$ cat src/rtl/cp0_intc_pkg.sv
// Shared CP0 register numbers, status/cause bit positions and exception codes
// for the coprocessor-0 / interrupt controller slice.
package cp0_pkg;

    localparam logic [4:0] CP0_SR    = 5'd12;
    localparam logic [4:0] CP0_CAUSE = 5'd13;
    localparam logic [4:0] CP0_EPC   = 5'd14;
    localparam logic [4:0] CP0_PRID  = 5'd15;

    localparam int SR_IE    = 0;
    localparam int SR_EXL   = 1;
    localparam int CAUSE_BD = 31;

    localparam logic [4:0] EXC_INT = 5'd0;

endpackage

$ cat src/rtl/cp0_intc_irq_sync_edge.sv
// One interrupt channel: optional synchroniser chain, rising-edge detector and
// sticky pending bit; ip presents either the pending bit or the synced level.
module irq_sync_edge #(
    parameter int SYNC_STAGES = 0,
    parameter bit IS_EDGE     = 1'b0
) (
    input  logic clk,
    input  logic reset,
    input  logic rawIn,
    input  logic clrPend,
    output logic ip
);

    logic syncd;
    logic prev;
    logic pending;

    generate
        if (SYNC_STAGES == 0) begin : gNoSync
            assign syncd = rawIn;
        end else begin : gSync
            logic [SYNC_STAGES-1:0] chain;
            always_ff @(posedge clk) begin
                if (reset) begin
                    chain <= '0;
                end else begin
                    chain[0] <= rawIn;
                    for (int k = 1; k < SYNC_STAGES; k++) chain[k] <= chain[k-1];
                end
            end
            assign syncd = chain[SYNC_STAGES-1];
        end
    endgenerate

    // NOTE: sequential state uses non-blocking assignments so every flop samples
    // pre-edge values; blocking here would let prev see the new syncd.
    always_ff @(posedge clk) begin
        if (reset) begin
            prev    <= 1'b0;
            pending <= 1'b0;
        end else begin
            prev <= syncd;
            // A new edge in the same cycle as a software clear keeps the bit set.
            if (syncd && !prev) pending <= 1'b1;
            else if (clrPend)   pending <= 1'b0;
        end
    end

    assign ip = IS_EDGE ? pending : syncd;

endmodule

$ cat src/rtl/cp0_intc.sv
// Coprocessor 0 for the 5-stage core: SR/Cause/EPC/PrID, prioritised hardware
// interrupts and synchronous exception capture beside the M stage.
module cp0_intc
    import cp0_pkg::*;
#(
    parameter int          NUM_IRQ     = 6,
    parameter int          IRQ_BASE    = 10,
    parameter logic [7:0]  EDGE_MASK   = 8'h00,
    parameter int          SYNC_STAGES = 0,
    parameter logic [31:0] PRID        = 32'h0000_4D50
) (
    input  logic               clk,
    input  logic               reset,
    input  logic               we_i,
    input  logic [4:0]         addr_i,
    input  logic [31:0]        wdata_i,
    output logic [31:0]        rdata_o,
    input  logic [31:0]        pc_i,
    input  logic               bd_i,
    input  logic               exc_req_i,
    input  logic [4:0]         exc_code_i,
    input  logic               eret_i,
    input  logic [NUM_IRQ-1:0] hw_int_i,
    output logic               int_req_o,
    output logic [2:0]         int_idx_o,
    output logic [31:0]        epc_o,
    output logic               exl_o
);

    logic               srIe;
    logic               srExl;
    logic [NUM_IRQ-1:0] srIm;
    logic               causeBd;
    logic [4:0]         excCode;
    logic [29:0]        epcHi;

    logic [NUM_IRQ-1:0] ipVec;
    logic [NUM_IRQ-1:0] ipEn;
    logic [NUM_IRQ-1:0] clrPend;
    logic               irq;
    logic               take;
    logic [31:0]        excPc;

    for (genvar i = 0; i < NUM_IRQ; i++) begin : gChan
        // Only edge channels hold state, so only they react to a Cause write.
        assign clrPend[i] = we_i && !take && (addr_i == CP0_CAUSE) && !wdata_i[IRQ_BASE+i];

        irq_sync_edge #(
            .SYNC_STAGES(SYNC_STAGES),
            .IS_EDGE    (EDGE_MASK[i])
        ) uSyncEdge (
            .clk    (clk),
            .reset  (reset),
            .rawIn  (hw_int_i[i]),
            .clrPend(clrPend[i]),
            .ip     (ipVec[i])
        );
    end

    assign ipEn      = ipVec & srIm;
    assign irq       = srIe && !srExl && (|ipEn);
    assign take      = !reset && (exc_req_i || irq);
    assign int_req_o = take;
    assign excPc     = bd_i ? (pc_i - 32'd4) : pc_i;
    assign epc_o     = {epcHi, 2'b00};
    assign exl_o     = srExl;

    // NOTE: every combinational output gets a default before the case/loop so
    // no path leaves it unassigned and no latch is inferred.
    always_comb begin
        int_idx_o = '0;
        for (int i = 0; i < NUM_IRQ; i++) begin
            if (ipEn[i]) int_idx_o = 3'(i);
        end
    end

    always_comb begin
        rdata_o = '0;
        case (addr_i)
            CP0_SR: begin
                rdata_o[SR_IE]                = srIe;
                rdata_o[SR_EXL]               = srExl;
                rdata_o[IRQ_BASE +: NUM_IRQ]  = srIm;
            end
            CP0_CAUSE: begin
                rdata_o[CAUSE_BD]             = causeBd;
                rdata_o[IRQ_BASE +: NUM_IRQ]  = ipVec;
                rdata_o[6:2]                  = excCode;
            end
            CP0_EPC:  rdata_o = {epcHi, 2'b00};
            CP0_PRID: rdata_o = PRID;
            default:  ;
        endcase
    end

    // A take outranks ERET and discards any MTC0 issued in the same cycle.
    always_ff @(posedge clk) begin
        if (reset) begin
            srIe    <= 1'b0;
            srExl   <= 1'b0;
            srIm    <= '0;
            causeBd <= 1'b0;
            excCode <= EXC_INT;
            epcHi   <= '0;
        end else if (take) begin
            srExl   <= 1'b1;
            causeBd <= bd_i;
            epcHi   <= excPc[31:2];
            excCode <= exc_req_i ? exc_code_i : EXC_INT;
        end else begin
            if (eret_i) srExl <= 1'b0;
            if (we_i) begin
                case (addr_i)
                    CP0_SR: begin
                        srIe  <= wdata_i[SR_IE];
                        srExl <= wdata_i[SR_EXL];
                        srIm  <= wdata_i[IRQ_BASE +: NUM_IRQ];
                    end
                    CP0_EPC: epcHi <= wdata_i[31:2];
                    default: ;
                endcase
            end
        end
    end

endmodule

$ cat config.mk
export PLATFORM = ihp-sg13g2
export DESIGN_NAME = cp0_intc
export DESIGN_NICKNAME = d
export VERILOG_FILES = /design/src/rtl/cp0_intc_pkg.sv /design/src/rtl/cp0_intc_irq_sync_edge.sv /design/src/rtl/cp0_intc.sv
export SDC_FILE = /design/constraint.sdc
export NUM_CORES = 1
export LEC_CHECK = 0
export ABC_CLOCK_PERIOD_IN_PS = 1750
export BUFFER_PORTS_ARGS = -buffer_cell sg13g2_buf_2
export CORE_MARGIN = 20
export CORE_UTILIZATION = 51
export DETAILED_ROUTE_END_ITERATION = 7
export PLACE_DENSITY = 0.83
export SYNTH_ARGS = -nofsm -noshare
export SYNTH_HDL_FRONTEND = slang
export SYNTH_SLANG_ARGS = --single-unit
$ cat constraint.sdc
create_clock -name clk -period 1.75 [get_ports clk]
set_input_delay 0.35 -clock clk [delete_from_list [all_inputs] [get_ports clk]]
set_output_delay 0.35 -clock clk [all_outputs]
set_load 0.01 [all_outputs]
$ cat ihp-sg13g2_excerpts/config.mk
# From ihp-sg13g2/config.mk (excerpt)
# The design's config.mk overrides what is set with ?=.
export DONT_USE_CELLS += \
sg13g2_lgcp_1 \
sg13g2_sighold \
sg13g2_slgcp_1 \
sg13g2_dfrbp_2
export MIN_ROUTING_LAYER    ?= Metal2
export MAX_ROUTING_LAYER    ?= Metal5
$ cat ihp-sg13g2_excerpts/tech.lef
# From ihp-sg13g2/lef/sg13g2_tech.lef (excerpt)
LAYER Metal1
  TYPE ROUTING ;
  DIRECTION HORIZONTAL ;
  PITCH 0.42 ;
  WIDTH 0.16 ;
END Metal1
LAYER Metal2
  TYPE ROUTING ;
  DIRECTION VERTICAL ;
  PITCH 0.48 ;
  WIDTH 0.20 ;
END Metal2
LAYER Metal3
  TYPE ROUTING ;
  DIRECTION HORIZONTAL ;
  PITCH 0.42 ;
  WIDTH 0.20 ;
END Metal3
LAYER Metal4
  TYPE ROUTING ;
  DIRECTION VERTICAL ;
  PITCH 0.48 ;
  WIDTH 0.20 ;
END Metal4
LAYER Metal5
  TYPE ROUTING ;
  DIRECTION HORIZONTAL ;
  PITCH 0.42 ;
  WIDTH 0.20 ;
END Metal5
# From ihp-sg13g2/lef/sg13g2_stdcell.lef (excerpt)
SITE CoreSite
  CLASS CORE ;
  SIZE 0.48 BY 3.78 ;
END CoreSite
$ cat ihp-sg13g2_excerpts/setRC.tcl
# From ihp-sg13g2/setRC.tcl (excerpt)
# Resistance in kohm and capacitance in pF, per um of wire. Final timing uses extracted values instead.
set_layer_rc -layer Metal2 -resistance 2.53519E-03 -capacitance 1.69121E-04
set_layer_rc -layer Metal3 -resistance 1.54329E-03 -capacitance 1.82832E-04
set_layer_rc -layer Metal4 -resistance 6.31424E-04 -capacitance 1.66454E-04
set_layer_rc -layer Metal5 -resistance 6.84051E-04 -capacitance 8.57431E-05
set_wire_rc -signal -resistance 2.07259E-03 -capacitance 1.73072E-04
set_wire_rc -clock -resistance 2.48603E-03 -capacitance 1.44812E-04
$ cat ihp-sg13g2_excerpts/cells.lib
/* Excerpt of the cell library that the flow read, with its values unchanged. It holds, for a
   selection of cell families, the type with the most instances after synthesis of the first run. It
   also covers part of the worst setup path after synthesis of the first run. Some of that path's
   arcs have their delay table, with only the index points near the path's slews and loads. Of an
   arc's conditions, only those that set its delay on the path are kept. Other cells, attributes and
   tables are omitted. */
/* ihp-sg13g2/lib/sg13g2_stdcell_typ_1p20V_25C.lib */
library (sg13g2_stdcell_typ_1p20V_25C) {
  delay_model : table_lookup;
  capacitive_load_unit (1,pf);
  leakage_power_unit : "1pW";
  time_unit : "1ns";
  voltage_unit : "1V";
  nom_temperature : 25;
  nom_voltage : 1.2;
  operating_conditions (sg13g2_stdcell_typ_1p20V_25C) {
    process : 1;
    temperature : 25;
    voltage : 1.2;
  }
  lu_table_template (TIMING_DELAY_7x7ds1) {
    variable_1 : input_net_transition;
    variable_2 : total_output_net_capacitance;
  }
  cell (sg13g2_a221oi_1) {
    area : 14.5152;
    pin (Y) {
      direction : "output";
      function : "!((A1*A2)+(B1*B2)+C1)";
      timing () {
        related_pin : "C1";
        timing_sense : negative_unate;
        timing_type : combinational;
        when : "(!A1 * !A2 * B1 * !B2)";
        cell_rise (TIMING_DELAY_7x7ds1) {
          index_1 ("0.0186, 0.0966");
          index_2 ("0.001, 0.0234");
          values ( \
            "0.0608354, 0.227885", \
            "0.0892334, 0.26018" \
          );
        }
      }
    }
    pin (A1) {
      direction : "input";
      capacitance : 0.00296655;
      rise_capacitance : 0.00294125;
      fall_capacitance : 0.00299185;
    }
    pin (A2) {
      direction : "input";
      capacitance : 0.00300247;
      rise_capacitance : 0.00305076;
      fall_capacitance : 0.00295419;
    }
    pin (B1) {
      direction : "input";
      capacitance : 0.00292453;
      rise_capacitance : 0.00291621;
      fall_capacitance : 0.00293285;
    }
    pin (B2) {
      direction : "input";
      capacitance : 0.00302059;
      rise_capacitance : 0.00308525;
      fall_capacitance : 0.00295594;
    }
    pin (C1) {
      direction : "input";
      capacitance : 0.0028559;
      rise_capacitance : 0.00293337;
      fall_capacitance : 0.00277843;
    }
  }
  cell (sg13g2_and3_1) {
    area : 12.7008;
    pin (X) {
      direction : "output";
      function : "(A*B*C)";
      timing () {
        related_pin : "C";
        timing_sense : positive_unate;
        timing_type : combinational;
        cell_rise (TIMING_DELAY_7x7ds1) {
          index_1 ("0.0966, 0.174");
          index_2 ("0.001, 0.0234");
          values ( \
            "0.132, 0.208011", \
            "0.152779, 0.230248" \
          );
        }
      }
    }
    pin (A) {
      direction : "input";
      capacitance : 0.00253572;
      rise_capacitance : 0.0025286;
      fall_capacitance : 0.00254283;
    }
    pin (B) {
      direction : "input";
      capacitance : 0.00251441;
      rise_capacitance : 0.00255653;
      fall_capacitance : 0.00247229;
    }
    pin (C) {
      direction : "input";
      capacitance : 0.00252248;
      rise_capacitance : 0.00257661;
      fall_capacitance : 0.00246835;
    }
  }
  cell (sg13g2_buf_2) {
    area : 9.072;
    pin (X) {
      direction : "output";
      function : "A";
      timing () {
        related_pin : "A";
        timing_sense : positive_unate;
        timing_type : combinational;
        cell_rise (TIMING_DELAY_7x7ds1) {
          index_1 ("0.0186, 0.0966");
          index_2 ("0.001, 0.0468, 0.078");
          values ( \
            "0.0560683, 0.126202, 0.169967", \
            "0.0935084, 0.164723, 0.20844" \
          );
        }
      }
    }
    pin (A) {
      direction : "input";
      capacitance : 0.00261926;
      rise_capacitance : 0.002663;
      fall_capacitance : 0.00257552;
    }
  }
  cell (sg13g2_dfrbpq_1) {
    area : 48.9888;
    cell_leakage_power : 510.516;
    pin (Q) {
      direction : "output";
      function : "IQ";
    }
    pin (CLK) {
      direction : "input";
      capacitance : 0.00276968;
      rise_capacitance : 0.00296935;
      fall_capacitance : 0.00253673;
    }
    pin (D) {
      direction : "input";
      capacitance : 0.00141962;
      rise_capacitance : 0.00140953;
      fall_capacitance : 0.00142972;
    }
    pin (RESET_B) {
      direction : "input";
      capacitance : 0.00508666;
      rise_capacitance : 0.00509659;
      fall_capacitance : 0.00507838;
    }
    ff (IQ,IQN) {
      clear : "RESET_B'";
      clocked_on : "CLK";
      next_state : "D";
    }
  }
  cell (sg13g2_mux2_1) {
    area : 18.144;
    cell_leakage_power : 246.339;
    pin (X) {
      direction : "output";
      function : "(!S*A0)+(S*A1)";
    }
    pin (A0) {
      direction : "input";
      capacitance : 0.00278055;
      rise_capacitance : 0.00282301;
      fall_capacitance : 0.00273808;
    }
    pin (A1) {
      direction : "input";
      capacitance : 0.00288461;
      rise_capacitance : 0.0029269;
      fall_capacitance : 0.00284232;
    }
    pin (S) {
      direction : "input";
      capacitance : 0.00505031;
      rise_capacitance : 0.00509659;
      fall_capacitance : 0.00500403;
    }
  }
  cell (sg13g2_nor2_1) {
    area : 7.2576;
    pin (Y) {
      direction : "output";
      function : "!(A+B)";
      timing () {
        related_pin : "B";
        timing_sense : negative_unate;
        timing_type : combinational;
        cell_fall (TIMING_DELAY_7x7ds1) {
          index_1 ("0.0186, 0.0966");
          index_2 ("0.001, 0.0234");
          values ( \
            "0.0219387, 0.0737406", \
            "0.0431965, 0.119781" \
          );
        }
      }
    }
    pin (A) {
      direction : "input";
      capacitance : 0.00304068;
      rise_capacitance : 0.00301218;
      fall_capacitance : 0.00306918;
    }
    pin (B) {
      direction : "input";
      capacitance : 0.00291906;
      rise_capacitance : 0.00299277;
      fall_capacitance : 0.00284534;
    }
  }
  cell (sg13g2_o21ai_1) {
    area : 9.072;
    cell_leakage_power : 126.64;
    pin (Y) {
      direction : "output";
      function : "!((A1+A2)*B1)";
    }
    pin (A1) {
      direction : "input";
      capacitance : 0.00337155;
      rise_capacitance : 0.00346418;
      fall_capacitance : 0.00327892;
    }
    pin (A2) {
      direction : "input";
      capacitance : 0.0033406;
      rise_capacitance : 0.00352754;
      fall_capacitance : 0.00315366;
    }
    pin (B1) {
      direction : "input";
      capacitance : 0.00320963;
      rise_capacitance : 0.00329962;
      fall_capacitance : 0.00311964;
    }
  }
  cell (sg13g2_or2_1) {
    area : 9.072;
    pin (X) {
      direction : "output";
      function : "(A+B)";
      timing () {
        related_pin : "A";
        timing_sense : positive_unate;
        timing_type : combinational;
        cell_rise (TIMING_DELAY_7x7ds1) {
          index_1 ("0.0186, 0.0966");
          index_2 ("0.001, 0.0234");
          values ( \
            "0.0563667, 0.122341", \
            "0.0935304, 0.160028" \
          );
        }
      }
    }
    pin (A) {
      direction : "input";
      capacitance : 0.00246875;
      rise_capacitance : 0.0024593;
      fall_capacitance : 0.00247819;
    }
    pin (B) {
      direction : "input";
      capacitance : 0.00229712;
      rise_capacitance : 0.00234896;
      fall_capacitance : 0.00224527;
    }
  }
}
**Word-level counts from Yosys, hierarchy flattened**

Index checks and enable logic that the tools add are counted.

- Input bits: 86
- Word-level logic and storage cells: 44
- Bits in registers: 44
- Output and inout port bits: 69

- Add/sub/neg operators: 1
- Multiplexer cells: 20
- Bitwise operators: 2
- Reduce and logical (&&, ||, !) cells: 11
- Eq/ne operators: 4

Operator list:

| kind | number |
|---|---|
| 2-to-1 mux 30 bit | 3 |
| 2-to-1 mux 32 bit | 1 |
| subtractor 32 x 3 -> 32 bit, second input constant | 1 |
| one-hot mux 6 bit (4 select lines) | 1 |
| == test 5 x 4 -> 1 bit, second input constant | 4 |
| 2-to-1 mux 15 bit | 1 |
| one-hot mux 5 bit (3 select lines) | 1 |
| 2-to-1 mux 3 bit | 4 |
| bitwise AND 6 bit | 1 |
| one-hot mux 3 bit (2 select lines) | 1 |
| OR reduction 6 bit | 1 |
| 2-to-1 mux 1 bit | 5 |
| 2-to-1 mux 5 bit | 1 |
| nonzero test 2 bit | 2 |
| logical AND 1 bit | 3 |
| AND reduction 3 bit | 1 |
| zero test 1 bit | 2 |
| 2-to-1 mux 2 bit | 1 |
| one-hot mux 1 bit (2 select lines) | 1 |
| AND reduction 2 bit | 1 |
| logical OR 1 bit | 1 |
| NOT 1 bit | 1 |

**Longest topological paths before layout**

Gate-level depths: netlist of the first run.

- Depth after elaboration: 7
- Mapped depth: 8
- Gate-level depth less buffers: 5

**By module**

A second synthesis of the first run with hierarchy kept.

- Cells, all modules: 400
- Area, all modules: 5747.5 um^2

Modules (own cells, without submodules):

| module | cells each | instances | area an instance (um^2) | seq. area each (um^2) |
|---|---|---|---|---|
| cp0_intc | 394 | 1 | 5703.9 | 2155.5 |
| irq_sync_edge | 1 | 6 | 7.3 | 0.0 |

**Least setup slack after synthesis of the first run**

OpenSTA, ideal clock, no wires.

- Path type: input-to-output
- Start: in exc_req_i
- End: out int_req_o
- Cell stages on the path: 7
- Arrival time: 1.044 ns
- Data required time: 1.400 ns
- Buffers on the path: 3
- Slack: 0.356 ns
- Path through: buf_2 -> a221oi_1 -> and3_1 -> or2_1 -> buf_2 -> buf_2 -> nor2_1

- Word-level cells in the longest chain between the ends: 2

Ends and longest elaborated chain:

| what | line | text |
|---|---|---|
| from (decl) | cp0_intc.sv:20 | `input logic exc_req_i,` |
| logical OR 1 bit | cp0_intc.sv:62 | `assign take = !reset && (exc_req_i \|\| irq);` |
| logical AND 1 bit | cp0_intc.sv:62 |  |
| to (decl) | cp0_intc.sv:24 | `output logic int_req_o,` |

No other way between the ends.

**Final worst setup path of the first run**

- Start: in addr_i[4]
- End: out rdata_o[26]

- Word-level cells in the longest chain between the ends: 2

Ends and longest elaborated chain:

| what | line | text |
|---|---|---|
| from (decl) | cp0_intc.sv:15 | `input logic [4:0] addr_i,` |
| == test 5 x 4 -> 1 bit | cp0_intc.sv:79 | `case (addr_i)` |
| 2-to-1 mux 15 bit | cp0_intc.sv:79 |  |
| to (decl) | cp0_intc.sv:17 | `output logic [31:0] rdata_o,` |

No other way between the ends.

**Use of the excerpt's cells after synthesis of the first run**

Instances and area:

| library cell | number | area (um^2) |
|---|---|---|
| dfrbpq_1 | 44 | 2155.5 |
| mux2_1 | 42 | 762.0 |
| o21ai_1 | 34 | 308.4 |
| nor2_1 | 28 | 203.2 |
| buf_2 | 10 | 90.7 |
| and3_1 | 4 | 50.8 |
| or2_1 | 4 | 36.3 |
| a221oi_1 | 2 | 29.0 |
| types not in the excerpt (28) | 217 | 2289.3 |
| all cells | 385 | 5925.4 |

**Cell delays on the worst setup path before layout of the first run**

OpenSTA, ideal clock, no wires.

- Path type: input-to-output
- Arrival at the input port: 0.3500 ns

Arc by arc:

| library cell | arc | transitions | input transition (ns) | fanout | load (pF) | arc delay (ns) |
|---|---|---|---|---|---|---|
| buf_2 | A to X | fall to fall | 0.0000 | 7 | 0.0212 | 0.0794 |
| a221oi_1 | C1 to Y | fall to rise | 0.0445 | 1 | 0.0026 | 0.0821 |
| and3_1 | C to X | rise to rise | 0.1028 | 3 | 0.0089 | 0.1606 |
| or2_1 | A to X | rise to rise | 0.0556 | 1 | 0.0027 | 0.0789 |
| buf_2 | A to X | rise to rise | 0.0248 | 8 | 0.0236 | 0.0938 |
| buf_2 | A to X | rise to rise | 0.0592 | 10 | 0.0363 | 0.1300 |
| nor2_1 | B to Y | rise to fall | 0.0843 | 1 | 0.0100 | 0.0690 |

- Arrival time: 1.0439 ns
- Data required time: 1.4000 ns
- Slack: 0.3561 ns

==> results of run 1 <==
-- metal layers --
metal | track usage, % | wire length, µm | up-vias
Metal2 | 24.67 | 8305 | 1547
Metal3 | 14.82 | 6945 | 109
Metal4 | 0 | 504 | 0
Metal5 | 0 | 0 | -
Metal1 | - | - | 1779
-- critical path, stage by stage --
cell and delay (ps):
buf_2 50, nand3b_1 140, nor3_2 270, buf_2 200
and2_1 110, buf_2 80
-- final cells by class --
cell class | instances | area, µm² | share of cell area [%]
multi-input cells | 299 | 3366 | 43.48
flip-flops and latches | 44 | 2156 | 27.85
repair buffers | 190 | 1682 | 21.73
tie cells | 46 | 333.8 | 4.313
clock buffers | 9 | 130.6 | 1.688
inverters | 9 | 50.80 | 0.6564
clock inverters | 4 | 21.77 | 0.2813
-- registers in the layout, indices dropped and copies added, names as in the netlist --
signal   count
causeBd      1
epcHi       30
excCode      5
exl_o        1
srIe         1
srIm         6
-- report_power, final --
group	total [mW]	switching [mW]	internal, mW
Sequential	1.45	0.0260	1.42
Clock	0.431	0.235	0.196
Combinational	0.343	0.181	0.162
-- cell families (layout without fill, tap and decap cells) --
family	after synthesis	after routing
and+or+nand+nor	149	149
AOI/OAI and AO/OA	88	88
DFF	44	44
muxes	42	42
buffers and inverters	40	212
xor gates and xnor gates	20	20
other	2	46
-- synth_stat cells (4+ instances only) --
cell      count  area [µm²]
xor2_1        4       58.06
nor3_1       20       181.4
inv_1         8       43.55
and2_1       28       254.0
nand4_1       4       43.55
nand2b_1     12       108.9
nor4_1       12       130.6
o21ai_1      34       308.4
nor2_1       28       203.2
buf_2        10       90.72
a21oi_2       6       87.09
dfrbpq_1     44        2156
a21oi_1      33       299.4
mux2_1       42       762.0
xnor2_1      16       232.2
nor3_2        7       114.3
or2_1         4       36.29
and3_1        4       50.80
buf_1        14       101.6
buf_8         5       117.9
nand3_1       8       72.58
a22oi_1      12       130.2
nand2_1       8       58.06
-- how the worst max path moves through the flow --
| stage | end | from | cells past startpoint |
|---|---|---|---|
| CTS | rdata_o[25] | addr_i[4] | 6 |
| detailed placement | epcHi[26] | addr_i[4] | 9 |
| global route | rdata_o[25] | addr_i[4] | 6 |
| finish | rdata_o[26] | addr_i[4] | 6 |
| global placement | rdata_o[23] | addr_i[4] | 6 |
| floorplan | int_req_o | exc_req_i | 7 |
==> results.py, run 1 <==
metrics = {
    "run_status": {
        "status": "finished, final reports clean",
    },
    "synth": {
        "synthMuxAreaShare_pct": 12.86,
        "ys.flop_type": "dfrbpq_1",
        "yosysSeqAreaShare_pct": 36.38,
        "syn_area_um2": 5926,
        "synth_comb_area_leader": "simple AND/OR/NAND/NOR gates",
        "syn_inst": 385,
        "syn_avg_cell_area_um2": 15.39,
        "yosys_register_bits": 44,
        "synth_compound_area_share_pct": 14.63,
        "ys_warn_count": 1,
        "yosys.cell_types.count": 36,
        "synth-simple-area-share_pct": 24.40,
        "synthXorXnorAreaFrac_pct": 4.899,
    },
    "timing": {
        "drv_slew": 0,
        "setup_tns_ps": 0,
        "fin_crit_sh_pct": 88.41,
        "worst_slack_ps": 202.8,
        "min_period_ps": 1547,
        "setup_viol": 0,
        "holdWs_ps": 284.4,
        "timing.fmax_mhz": 646.3,
        "skew_ps": 8.102,
        "rsz0062_at_grt": "false",
        "worst_pin_slew_ps": 295.1,
        "drv_fanout": 0,
        "hold_viol": 0,
        "relSlewSlack_pct": 88.23,
    },
    "detailed_routing": {
        "wire_per_inst_um": 26.22,
        "dr.pass1.iters": 4,
        "drt_iter0_drc": 204,
        "wl_mm": 15.76,
        "num_vias": 3435,
        "via_per_inst": 5.715,
        "ant_nets": 0,
        "drc": 0,
    },
    "worst_hold_path": {
        "hold_class": "primary input to flop",
        "hp-start": "reset",
        "hold_depth": 2,
        "worstHoldEndpoint": "epcHi[25]",
    },
    "clock_network": {
        "cts_buffers": 9,
        "cts.path.max_buffers": 2,
        "clkLatencyLatePin_ps": 230,
        "htreeDepth": 3,
        "clk_pin_slew_worst_paths_ps": 50,
        "cts-root-buf": "buf_4",
        "postCtsSetupBuffers": 0,
        "cts_resized": 0,
        "cts.sinks": 44,
        "tritoncts": "built",
        "cts_hold_buf": 0,
    },
    "floorplanning": {
        "start_util_pct": 54.00,
        "nWellTaps": 0,
        "rows": 27,
        "die_h_um": 147.8,
        "die-area_um2": 21840,
        "coreArea_um2": 10970,
        "boundaryPins": 155,
        "dieWidth_um": 147.8,
    },
    "power_and_ir_drop": {
        "peakVddDrop_mv": 6.392,
        "p_per_area_nw_per_um2": 287.2,
        "p_total_mw": 2.223,
        "p_leak_nw": 239.3,
    },
    "worst_setup_path": {
        "r2r_setup_slack_ps": 500,
        "crit_path_end_kind": "output pin",
        "reg2reg_to": "epcHi[29]",
        "cp.required_ps": 1400,
        "rr_worst_depth": 7,
        "r2r-start": "srIm[1]",
        "cp.arrival_ps": 1200,
        "start_kind": "primary input",
        "path_class": "primary input to output pin",
        "cp_max_fo": 8,
    },
    "placed_design": {
        "port_buffers": 150,
        "dpl.hpwl_mm": 13.25,
        "pre_cts_ws_ps": 112.0,
        "place_area_um2": 7588,
        "placed_cells": 588,
        "gp_congestion": 0.5904,
    },
    "final_layout": {
        "nFillCells": 581,
        "design_area_um2": 7740,
        "fin_cells": 601,
        "final_nets": 685,
        "antennaDiodeCount": 0,
        "final_util_pct": 70.54,
        "synthToLayoutAreaGrowth_pct": 30.62,
        "drive_gt1_share_pct": 30.78,
        "final_cell_mix": "154 x buf_2, 44 x dfrbpq_1, 44 x tiehi",
        "layout_commonest_cell": "buf_2",
    },
    "run": {
        "drv_cap": 0,
    },
    "global_route": {
        "overflow": 0,
        "grt_max_degree": 9,
        "grt_pass1_vias": 3453,
        "track_usage_pct": 9.569,
        "grt_pass1_wl_mm": 23.48,
        "antenna_found_initial": 0,
    },
}
Power figures use the tool's default switching activity.
==> run 2, diff against run 1 <==
Settings changed: REMOVE_ABC_BUFFERS set to 1.
==> run 2 against run 1 <==
Non-clock buffer count rose by 4. Final cell count increased by 0.67%. First-iteration DRC count up 39%. Clock-buffer cell count did not move. Global-route usage increased by 0.060 points. Sequential power barely moved. Core utilization is 0.20 points higher. Register-to-register slack lost 30 ps. Wire length is 1.4% higher. Combinational power is essentially flat. Worst hold slack better by 13 ps. Critical endpoint is now rdata_o[1].
==> results.py, run 2 (synthesized netlist as in run 1, its figures left out) <==
metrics = {
    "worst_setup_path": {
        "cp.required_ps": 1400,
        "r2r-start": "srIm[2]",
        "cp_max_fo": 8,
        "start_kind": "primary input",
        "reg2reg_to": "epcHi[8]",
        "r2r_setup_slack_ps": 470,
        "path_class": "primary input to output pin",
        "cp.arrival_ps": 1280,
        "crit_path_end_kind": "output pin",
        "rr_worst_depth": 7,
    },
    "final_layout": {
        "final_cell_mix": "154 x buf_2, 44 x dfrbpq_1, 44 x tiehi",
        "final_util_pct": 70.73,
        "final_nets": 689,
        "largestRegisters": "epcHi: 30 flops, srIm: 6 flops, excCode: 5 flops",
        "largest_register_ffs": 30,
        "top_register": "epcHi",
        "layout_commonest_cell": "buf_2",
        "antennaDiodeCount": 0,
        "drive_gt1_share_pct": 30.41,
        "fin_cells": 605,
        "synthToLayoutAreaGrowth_pct": 30.99,
    },
    "power_and_ir_drop": {
        "pwr-share-seq_pct": 65.1,
        "p_per_area_nw_per_um2": 287.1,
        "netSwitchingFraction_pct": 20.06,
        "power_frac_comb_pct": 15.4,
        "intPower_mw": 1.781,
        "clkPwrFrac_pct": 19.5,
        "peakVddDrop_mv": 3.239,
        "p_leak_nw": 239.5,
        "p_switching_mw": 0.4471,
    },
    "clock_network": {
        "cts_buffers": 9,
        "cts_resized": 0,
        "cts.sinks": 44,
        "cts-root-buf": "buf_4",
        "tritoncts": "built",
        "cts.path.max_buffers": 2,
        "clkLatencyLatePin_ps": 230,
        "postCtsSetupBuffers": 0,
        "cts_hold_buf": 0,
        "htreeDepth": 3,
        "clk_pin_slew_worst_paths_ps": 50,
    },
    "detailed_routing": {
        "ant_nets": 0,
        "via_per_inst": 5.547,
        "dr.pass1.iters": 5,
        "num_vias": 3356,
        "wl_mm": 15.98,
        "drt_iter0_drc": 284,
        "drc": 0,
        "wire_per_inst_um": 26.41,
    },
    "floorplanning": {
        "boundaryPins": 155,
        "start_util_pct": 54.00,
        "nWellTaps": 0,
        "die-area_um2": 21840,
        "dieWidth_um": 147.8,
        "rows": 27,
        "die_h_um": 147.8,
        "coreArea_um2": 10970,
    },
    "timing": {
        "min_period_ps": 1627,
        "setup_tns_ps": 0,
        "skew_ps": 4.545,
        "relSlewSlack_pct": 87.25,
        "fin_crit_sh_pct": 92.98,
        "setup_viol": 0,
        "worst_pin_slew_ps": 319.6,
        "drv_slew": 0,
        "rsz0062_at_grt": "false",
        "drv_fanout": 0,
        "holdWs_ps": 297.5,
        "hold_viol": 0,
        "timing.fmax_mhz": 614.6,
        "worst_slack_ps": 122.8,
    },
    "placed_design": {
        "pre_cts_ws_ps": 124.4,
        "dpl.hpwl_mm": 13.74,
        "port_buffers": 150,
        "gp_congestion": 0.5871,
        "placed_cells": 592,
    },
    "run_status": {
        "status": "finished, final reports clean",
    },
    "worst_hold_path": {
        "worstHoldEndpoint": "excCode[4]",
        "hold_class": "primary input to flop",
        "hold_depth": 2,
        "hp-start": "reset",
    },
    "global_route": {
        "grt_max_degree": 9,
        "overflow": 0,
        "track_usage_pct": 9.629,
        "grt_pass1_wl_mm": 23.26,
        "antenna_found_initial": 0,
        "grt_pass1_vias": 3348,
    },
    "run": {
        "drv_cap": 0,
    },
}
==> run 2: changes by cell type in the layout (fill, tap and decap cells not counted), sizes merged <==
cell  before  now
buf      199  203
==> run 2: power by group through the flow <==
| stage | registers (mW) | clock network (mW) | logic (mW) |
|---|---|---|---|
| after detailed placement | 1.47 | 0 | 0.339 |
| after floorplan | 1.47 | 0 | 0.151 |
| final | 1.45 | 0.435 | 0.344 |
| after global placement | 1.46 | 0 | 0.329 |
| after CTS | 1.45 | 0.445 | 0.341 |
| after global routing | 1.45 | 0.482 | 0.374 |
==> run 2: cell type report <==
class / count / area, µm²
Clock buffer: 9 / 130.6
Tie cell: 46 / 333.8
Clock inverter: 4 / 21.77
Timing Repair Buffer: 194 / 1704
Sequential cell: 44 / 2156
Multi-Input combinational cell: 299 / 3366
Inverter: 9 / 50.80
Fill cell: 577 / 3211
==> run 2: critical path, cell delays in order <==
cell      delay (ps)
buf_2             60
nand3b_1         170
buf_1            190
buf_1            170
nor3_1           130
and2_1           120
buf_2             80
==> run 2: routing by layer <==
metal,routed length (µm),GRT usage [%],up-vias
Metal3,6929,14.61,93
Metal5,0,0,-
Metal4,565,0.04275,0
Metal2,8483,25.18,1479
Metal1,-,-,1784
==> run 2: stage by stage <==
step                power (mW)  instance area [µm²]
floorplan                1.619                 5906
global placement         1.793                 7610
detailed placement       1.806                 7610
CTS                      2.235                 7762
global route             2.309                 7762
finish                   2.228                 7762
==> run 2: worst max path at each step <==
stage               slack [ps]  cells past startpoint       from         end
floorplan                 -820                      5  addr_i[4]   epcHi[11]
finish                     120                      7  addr_i[4]  rdata_o[1]
CTS                        120                      7  addr_i[4]  rdata_o[1]
global placement           150                      7  addr_i[4]  rdata_o[1]
detailed placement         120                      7    pc_i[3]   epcHi[17]
global route                60                      7  addr_i[4]  rdata_o[1]
